## src/rtl/mem_arb_pkg.sv

```systemverilog
// mem_arb_pkg: shared types, constants and helpers for the mem_data arbiter.
package mem_arb_pkg;

  typedef enum logic {
    PORT_CORE = 1'b0,
    PORT_AUX  = 1'b1
  } port_id_t;

  localparam int unsigned MEM_ARB_NUM_PORTS = 2;

  // True when a 16-bit word address falls inside a 2**addr_len word window.
  function automatic logic in_window(input logic [15:0] addr, input int unsigned addr_len);
    if (addr_len >= 16) begin
      return 1'b1;
    end
    return ((addr >> addr_len) == 16'd0);
  endfunction

endpackage

```

## src/rtl/mem_arb_select.sv

```systemverilog
// mem_arb_select: combinational grant selection for the two-port mem_data arbiter.
// The tie-break winner is supplied by the top (round-robin pointer or fixed core priority).
module mem_arb_select
  import mem_arb_pkg::*;
(
  input  logic [MEM_ARB_NUM_PORTS-1:0] valid,
  input  logic [MEM_ARB_NUM_PORTS-1:0] lock,
  input  logic                         lock_active,
  input  port_id_t                     lock_owner,
  input  logic                         lock_expired,
  input  port_id_t                     tie_winner,
  output port_id_t                     grant,
  output logic                         grant_any
);

  port_id_t other;
  logic     held;

  // Owner keeps the grant while it still wants it; an expired lock hands over to a waiting port.
  always_comb begin
    grant     = PORT_CORE;
    grant_any = |valid;
    other     = port_id_t'(~lock_owner);
    held      = lock_active && valid[lock_owner] && lock[lock_owner] && !lock_expired;
    if (held) begin
      grant = lock_owner;
    end else if (lock_expired && valid[other]) begin
      grant = other;
    end else if (&valid) begin
      grant = tie_winner;
    end else if (valid[PORT_AUX]) begin
      grant = PORT_AUX;
    end
  end

endmodule

```

## src/rtl/mem_data_arbiter.sv

```systemverilog
// mem_data_arbiter: shares one single-port mem_data between the core port (0) and an
// auxiliary port (1). One access per cycle, address-window enforcement, bounded locking,
// one-cycle registered read valid.
// Build option: MEM_ARB_ROUND_ROBIN_EN selects round-robin tie-break; otherwise port 0 wins ties.
module mem_data_arbiter
  import mem_arb_pkg::*;
#(
  parameter int unsigned p_WORD_LEN = 16,
  parameter int unsigned p_ADDR_LEN = 10,
  parameter int unsigned p_LOCK_MAX = 4
) (
  input  logic                  i_clk,
  input  logic                  i_rst_n,
  input  logic                  i_req0_valid,
  input  logic                  i_req0_wr_en,
  input  logic [15:0]           i_req0_addr,
  input  logic [p_WORD_LEN-1:0] i_req0_wr_data,
  input  logic                  i_req0_lock,
  output logic                  o_req0_ready,
  output logic                  o_req0_rd_valid,
  output logic [p_WORD_LEN-1:0] o_req0_rd_data,
  input  logic                  i_req1_valid,
  input  logic                  i_req1_wr_en,
  input  logic [15:0]           i_req1_addr,
  input  logic [p_WORD_LEN-1:0] i_req1_wr_data,
  input  logic                  i_req1_lock,
  output logic                  o_req1_ready,
  output logic                  o_req1_rd_valid,
  output logic [p_WORD_LEN-1:0] o_req1_rd_data,
  output logic                  o_mem_wr_en,
  output logic [p_ADDR_LEN-1:0] o_mem_addr,
  output logic [p_WORD_LEN-1:0] o_mem_wr_data,
  input  logic [p_WORD_LEN-1:0] i_mem_rd_data
);

  localparam int unsigned CNT_W = $clog2(p_LOCK_MAX + 1);

  logic [MEM_ARB_NUM_PORTS-1:0] valid;
  logic [MEM_ARB_NUM_PORTS-1:0] lock;
  port_id_t                     grant;
  logic                         grant_any;
  port_id_t                     tie_winner;

  logic                         lock_active, lock_active_n;
  port_id_t                     lock_owner, lock_owner_n;
  logic [CNT_W-1:0]             lock_cnt, lock_cnt_n;
  logic                         lock_expired;
  logic                         other_valid;

  logic                         sel_wr_en;
  logic [15:0]                  sel_addr;
  logic [p_WORD_LEN-1:0]        sel_wr_data;
  logic                         sel_lock;
  logic                         sel_in_window;

  logic                         rd_pend;
  port_id_t                     rd_port;
  logic                         rd_oob;
  logic [p_WORD_LEN-1:0]        ret_data;
  logic [p_WORD_LEN-1:0]        rd_hold0, rd_hold1;

  assign valid = {i_req1_valid, i_req0_valid};
  assign lock  = {i_req1_lock, i_req0_lock};

  assign lock_expired = lock_active && (lock_cnt == CNT_W'(p_LOCK_MAX));

`ifdef MEM_ARB_ROUND_ROBIN_EN
  port_id_t rr_ptr;

  // Pointer moves to the non-granted port after every grant made without a lock request.
  always_ff @(posedge i_clk or negedge i_rst_n) begin
    if (!i_rst_n) begin
      rr_ptr <= PORT_CORE;
    end else if (grant_any && !sel_lock) begin
      rr_ptr <= port_id_t'(~grant);
    end
  end

  assign tie_winner = rr_ptr;
`else
  assign tie_winner = PORT_CORE;
`endif

  mem_arb_select u_select (
    .valid        (valid),
    .lock         (lock),
    .lock_active  (lock_active),
    .lock_owner   (lock_owner),
    .lock_expired (lock_expired),
    .tie_winner   (tie_winner),
    .grant        (grant),
    .grant_any    (grant_any)
  );

  assign o_req0_ready = grant_any && (grant == PORT_CORE);
  assign o_req1_ready = grant_any && (grant == PORT_AUX);

  // Steer the accepted request's fields; everything reads as zero when idle.
  always_comb begin
    sel_wr_en   = 1'b0;
    sel_addr    = '0;
    sel_wr_data = '0;
    sel_lock    = 1'b0;
    if (grant_any) begin
      if (grant == PORT_AUX) begin
        sel_wr_en   = i_req1_wr_en;
        sel_addr    = i_req1_addr;
        sel_wr_data = i_req1_wr_data;
        sel_lock    = i_req1_lock;
      end else begin
        sel_wr_en   = i_req0_wr_en;
        sel_addr    = i_req0_addr;
        sel_wr_data = i_req0_wr_data;
        sel_lock    = i_req0_lock;
      end
    end
  end

  assign sel_in_window = in_window(sel_addr, p_ADDR_LEN);
  assign o_mem_wr_en   = grant_any && sel_wr_en && sel_in_window;
  assign o_mem_addr    = sel_addr[p_ADDR_LEN-1:0];
  assign o_mem_wr_data = sel_wr_data;

  assign other_valid = valid[~grant];

  // Lock bookkeeping: an unlocked grant, an idle cycle or an owner change restarts the count.
  always_comb begin
    lock_active_n = 1'b0;
    lock_owner_n  = PORT_CORE;
    lock_cnt_n    = '0;
    if (grant_any && sel_lock) begin
      lock_active_n = 1'b1;
      lock_owner_n  = grant;
      if (lock_active && (lock_owner == grant)) begin
        lock_cnt_n = lock_cnt;
      end
      if (other_valid) begin
        lock_cnt_n = lock_cnt_n + CNT_W'(1);
      end
    end
  end

  // Lock state register.
  always_ff @(posedge i_clk or negedge i_rst_n) begin
    if (!i_rst_n) begin
      lock_active <= 1'b0;
      lock_owner  <= PORT_CORE;
      lock_cnt    <= '0;
    end else begin
      lock_active <= lock_active_n;
      lock_owner  <= lock_owner_n;
      lock_cnt    <= lock_cnt_n;
    end
  end

  // Remember an accepted read so its data can be returned to the right port next cycle.
  always_ff @(posedge i_clk or negedge i_rst_n) begin
    if (!i_rst_n) begin
      rd_pend <= 1'b0;
      rd_port <= PORT_CORE;
      rd_oob  <= 1'b0;
    end else begin
      rd_pend <= grant_any && !sel_wr_en;
      rd_port <= grant;
      rd_oob  <= !sel_in_window;
    end
  end

  assign ret_data        = rd_oob ? '0 : i_mem_rd_data;
  assign o_req0_rd_valid = rd_pend && (rd_port == PORT_CORE);
  assign o_req1_rd_valid = rd_pend && (rd_port == PORT_AUX);

  // Capture returned data so each port's rd_data holds until its next return.
  always_ff @(posedge i_clk or negedge i_rst_n) begin
    if (!i_rst_n) begin
      rd_hold0 <= '0;
      rd_hold1 <= '0;
    end else begin
      if (o_req0_rd_valid) rd_hold0 <= ret_data;
      if (o_req1_rd_valid) rd_hold1 <= ret_data;
    end
  end

  // The return cycle shows the memory data directly; the hold register covers later cycles.
  assign o_req0_rd_data = o_req0_rd_valid ? ret_data : rd_hold0;
  assign o_req1_rd_data = o_req1_rd_valid ? ret_data : rd_hold1;

endmodule
```

## config.mk

```make
export PLATFORM = ihp-sg13g2
export DESIGN_NAME = mem_data_arbiter
export DESIGN_NICKNAME = d
export VERILOG_FILES = /design/src/rtl/mem_arb_pkg.sv /design/src/rtl/mem_arb_select.sv /design/src/rtl/mem_data_arbiter.sv
export SDC_FILE = /design/constraint.sdc
export NUM_CORES = 1
export LEC_CHECK = 0
export BUFFER_PORTS_ARGS = -buffer_cell sg13g2_buf_4
export CORE_UTILIZATION = 49
export DETAILED_ROUTE_END_ITERATION = 10
export PLACE_DENSITY = 0.85
export SYNTH_ARGS = -nofsm -noshare
export SYNTH_HDL_FRONTEND = slang
export SYNTH_SLANG_ARGS = --single-unit
```

## constraint.sdc

```tcl
create_clock -name i_clk -period 3.8 [get_ports i_clk]
set_clock_uncertainty 0.2 [all_clocks]
set_input_delay 0.19 -clock i_clk [delete_from_list [all_inputs] [get_ports i_clk]]
set_output_delay 0.19 -clock i_clk [all_outputs]
set_load 0.03 [all_outputs]
```

## After elaboration in Yosys (flattened, before gate mapping)

Index checks and enable logic that the tools add are counted.

| word-level totals | value |
|---|---|
| register bits | 40 |
| output and inout bits | 63 |
| input port bits | 88 |

| operators by class | value |
|---|---|
| order comparisons | 3 |
| reductions and logical operators | 20 |
| equality and inequality tests | 2 |
| bitwise gates (word level) | 3 |
| multiplexer cells | 29 |
| add/subtract/negate cells | 1 |

Operator list:

| kind | count |
|---|---|
| $mux 16 | 7 |
| $mux 1 | 18 |
| $logic_not 16->1 | 1 |
| $logic_and 1x1->1 | 14 |
| $mux 3 | 4 |
| $lt 1x2->1 const B | 3 |
| $add 3x1->3 const B | 1 |
| $eq 3x3->1 const B | 1 |
| $logic_not 1->1 | 3 |
| $not 1->1 | 3 |
| $reduce_and 2->1 | 1 |
| $reduce_or 2->1 | 1 |
| $eq 1x1->1 | 1 |

## Longest topological paths before layout

| depth | value |
|---|---|
| word-level depth | 13 |
| mapped depth | 8 |
| depth with buffers taken out | 5 |

## Modules after synthesis

A second synthesis with hierarchy kept.

| second synthesis, totals | value |
|---|---|
| cell total of the unflattened synthesis | 270 |
| area, all modules | 3942.7 um2 |

By module, submodules not included:

| module | instances | area each (um2) | cells each |
|---|---|---|---|
| mem_data_arbiter | 1 | 3853.8 | 260 |
| mem_arb_select | 1 | 88.9 | 10 |

## Worst setup path before layout

Ideal clock, no wire load.

| timing | value |
|---|---|
| path kind | reg-to-output |
| start | register lock_cnt[2] |
| end | output port o_mem_wr_data[10] |
| path buffers | 2 |
| data arrival time | 1.051 ns |
| slack | 2.359 ns |
| cell stages (with the launch flop) | 8 |
| required time | 3.410 ns |
| cell sequence | dfrbpq_1 nor2b_2 a21oi_2 a221oi_1 buf_2 buf_2 nand2_1 o21ai_1 |

| between the ends | value |
|---|---|
| longest elaborated chain between the ends | 7 |
| elaborated cells between the ends (all ways) | 9 |

RTL lines:

| element | line | RTL |
|---|---|---|
| start: declaration | mem_data_arbiter.sv:46 | `logic [CNT_W-1:0] lock_cnt, lock_cnt_n;` |
| start signal: assignment | mem_data_arbiter.sv:152 | `lock_cnt <= lock_cnt_n;` |
| $eq 3x3->1 (*) | mem_data_arbiter.sv:65 | `assign lock_expired = lock_active && (lock_cnt == CNT_W'(p_LOCK_MAX));` |
| $logic_and 1x1->1 (*) | mem_data_arbiter.sv:65 |  |
| $logic_and 1x1->1 or $logic_not 1->1 (tied branches) | mem_arb_select.sv:27, mem_arb_select.sv:24 |  |
| $mux 1 or $logic_and 1x1->1 (tied branches) | mem_arb_select.sv:27, mem_arb_select.sv:24 |  |
| $mux 1 (*) | mem_arb_select.sv:25 | `if (held) begin` |
| $mux 16 (*) | mem_data_arbiter.sv:105 | `if (grant == PORT_AUX) begin` |
| $mux 16 (*) | mem_data_arbiter.sv:104 | `if (grant_any) begin` |
| end: declaration | mem_data_arbiter.sv:32 | `output logic [p_WORD_LEN-1:0] o_mem_wr_data,` |

Every way passes the cells marked *; elsewhere a longest branch is shown, timed or not.

## Worst setup path after layout

| timing | value |
|---|---|
| start | register lock_cnt[2] |
| end | output port o_mem_wr_data[7] |

Same word-level chain as after synthesis.

==> metrics.md <==
| Metric | Value |
|---|---|
| Final Net Count | 557 |
| Num rows | 23 |
| Flip-flop and latch count after synthesis | 40 |
| Synthesized cell area | 4035 um^2 |
| Critical Path End Type | primary output |
| Metal3 wire len | 5643 um |
| Top-area cell type share of the netlist area | 0.4856 |
| CP max stage delay | 0.31 ns |
| Crit-path cells | nor2b_2, a21oi_2, a221oi_1, buf_1, buf_1, nand2_1, o21ai_1, buf_4 |
| Port bufs | 150 |
| Status | finished, final reports clean |
| Drt first pass iters | 4 |
| Pre-CTS worst setup slack | 1.922 ns |
| Fin crit period | 2.117 ns |
| Iteration-0 DRC Markers | 165 |
| DR vias/cell | 5.231 |
| Warnings from Yosys | 1 |
| Avg Inst Size Synth | 14.21 um^2 |
| Vias in the first global route | 2,583 |
| Top-Level Pins | 151 |
| Cells after Synth | 284 |
| Crit path kind | flip-flop to primary output |
| CTS Buf Count | 9 |
| DP HPWL | 9610 um |
| Vias after detailed routing | 2,443 |
| Latest clock arrival within the worst-skew pair | 0.22 ns |
| Max-fanout violation count | 0 |
| Antenna cells | 0 |
| Cell with the most instances after synthesis | nand2_1 |
| Synth area leaders | dfrbpq_1, o21ai_1, nand2_1 |
| Gr usage total | 0.1022 |
| Setup TNS | 0 ns |
| Routed Metal4 length | 259 um |
| Top cell by count, worst path | buf_1 |
| Worst-margin pin slew | 0.3360 ns |
| Die height | 125.7 um |
| Setup bufs post-CTS | 0 |
| Startpoint Class | flip-flop |
| RSZ-0062 raised after global routing | false |
| Worst VDD drop | 1.320 mV |
| Netlist cell types | 27 |
| Die Footprint | 15,810 um^2 |
| Max Clock Freq | 0.4724 GHz |
| Die X | 125.7 um |
| Mapped Nets | 372 |
| Required time of the critical path | 3.41 ns |
| Root buffer cell | buf_4 |
| Register area share after synthesis | 0.4856 |
| PwrDens | 175.9 nW/um^2 |
| WL Metal2 | 5697 um |
| Final Hold Vio Count | 0 |
| Antenna-violating nets left | 0 |
| Gr ovfl total | 0 |
| Max clock buf depth | 2 |
| Tapcell count | 0 |
| Wire per inst | 24.84 um |
| Synth Flop Type | dfrbpq_1 |
| CP max-delay cell | a221oi_1 |
| CP arrival | 1.73 ns |
| Share of layout cells above drive strength 1 | 0.3448 |
| Final Max Slew Viols | 0 |
| Maxcap violations | 0 |
| CTS H-tree depth | 3 |
| First-pass GRT wire length | 17,660 um |
| Clock slew at reported path FFs | 0.04 ns |
| Final WS setup | 1.683 ns |
| CP Max Fanout | 8 |
| CTS sink count | 40 |
| Largest net degree at the start of global routing | 9 |
| Final Setup Violations | 0 |
| Area delta synth->final | 63.26% |
| Fill count | 291 |
| Post-route DRC | 0 |
| GPL Wtd Cong | 0.6321 |
| Hold WC Path Type | primary input to flip-flop |
| Initial core utilization | 0.5143 |
| Slew headroom | 0.8660 |
| Period Utilization, post-route | 0.5570 |
| P_leak | 0.1481 uW |
| CTS tree | done |
| Leading area contributor after synthesis | dfrbpq_1 |
| Post-synth top cells | nand2_1, o21ai_1, dfrbpq_1, inv_1, nand2b_1 |
| Initial antenna violation count | 0 |
| Core region area | 7845 um^2 |
| Total wire length | 11,600 um |
==> final timing paths <==
path / from / to / slack (ns) / cells past startpoint
max in group asynchronous: i_rst_n / rd_hold1[4]$_DFF_PN0_ / 2.56 / 4
min in group asynchronous: i_rst_n / rd_hold0[6]$_DFF_PN0_ / 0.35 / 2
hold reg to reg: rd_hold0[15]$_DFF_PN0_ / rd_hold0[15]$_DFF_PN0_ / 0.10 / 2
setup / recovery: lock_cnt[2]$_DFF_PN0_ / o_mem_wr_data[7] / 1.68 / 8
hold / removal: i_mem_rd_data[14] / rd_hold0[14]$_DFF_PN0_ / 0.008 / 3
setup reg to reg: lock_cnt[2]$_DFF_PN0_ / rd_pend$_DFF_PN0_ / 2.10 / 6
==> cells in the final DEF (no fill, tap or decap), drive strengths merged <==
cell type / instances
buf: 186
nand2: 66
o21ai: 60
dfrbpq: 40
inv: 35
nand2b: 20
dlygate4sd3: 15
a21oi: 10
a221oi: 6
nor2: 6
nor2b: 4
and2: 3
and3: 2
nand3b: 2
nand4: 2
nor4: 2
or2: 2
and4: 1
a21o: 1
or3: 1
or4: 1
nor3: 1
xnor2: 1
==> layout make-up <==
cell class	count	area, um^2	area share
clock buffer	9	130.6	0.01983
sequential	40	1960	0.2974
timing repair buffer	192	2618	0.3974
multi-input combinational	191	1689	0.2564
inverter	35	190.5	0.02892
==> metrics by stage <==
stage / area [um^2] / cells / total power, uW / utilization / hold WS, ns
6_report: 6588 / 467 / 1159 / 0.8397 / 0.007865
5_1_grt: 6588 / 467 / 1203 / 0.8397 / 0.001596
4_1_cts: 6572 / 466 / 1161 / 0.8377 / 0.0001877
3_5_place_dp: 6213 / 443 / 979.9 / 0.7919 / 0.08913
3_3_place_gp: 6213 / 443 / 974.0 / 0.7919 / 0.08576
2_1_floorplan: 4035 / 284 / 811.2 / - / 0.07127
==> kinds of logic (layout without fill, tap and decap cells) <==
| family | after synthesis | after routing | share of synthesized area |
|---|---|---|---|
| AO/OA/AOI/OAI | 77 | 77 | 0.1835 |
| flip-flops | 40 | 40 | 0.4856 |
| XOR/XNOR | 1 | 1 | 0.003597 |
| AND/OR/NAND/NOR | 113 | 113 | 0.2316 |
| buffers and inverters | 53 | 236 | 0.09577 |
==> critical path, delay by kind of cell (launching register included) <==
family          cells  cell delay [ns]
flops               1             0.21
simple gates        2             0.28
compound gates      3             0.46
buf+inv             3             0.56
==> state kept, by name, indices dropped and copies added, names as in the netlist <==
register and count:
rd_hold1 16, lock_cnt 3, rd_pend 1, lock_active 1
rd_oob 1, lock_owner 1, rd_hold0 16, rd_port 1
==> timing repair <==
item | 4_1_cts | 5_1_grt
hold buffers | 14 | 1
hold endpoints to repair | 21 | 1
gates resized for setup | 0 | 0
==> routing by layer <==
layer	global-route usage	part of all wire
Metal2	0.2454	0.49
Metal5	0	0
Metal4	0.001509	0.022
Metal3	0.1707	0.49
==> power by group <==
part           total, uW  internal [uW]  switching, uW
registers            656            646           10.3
logic                331            154            177
clock network        172           86.6           85.2
total               1160            886            273
Power figures use the tool's default switching activity.
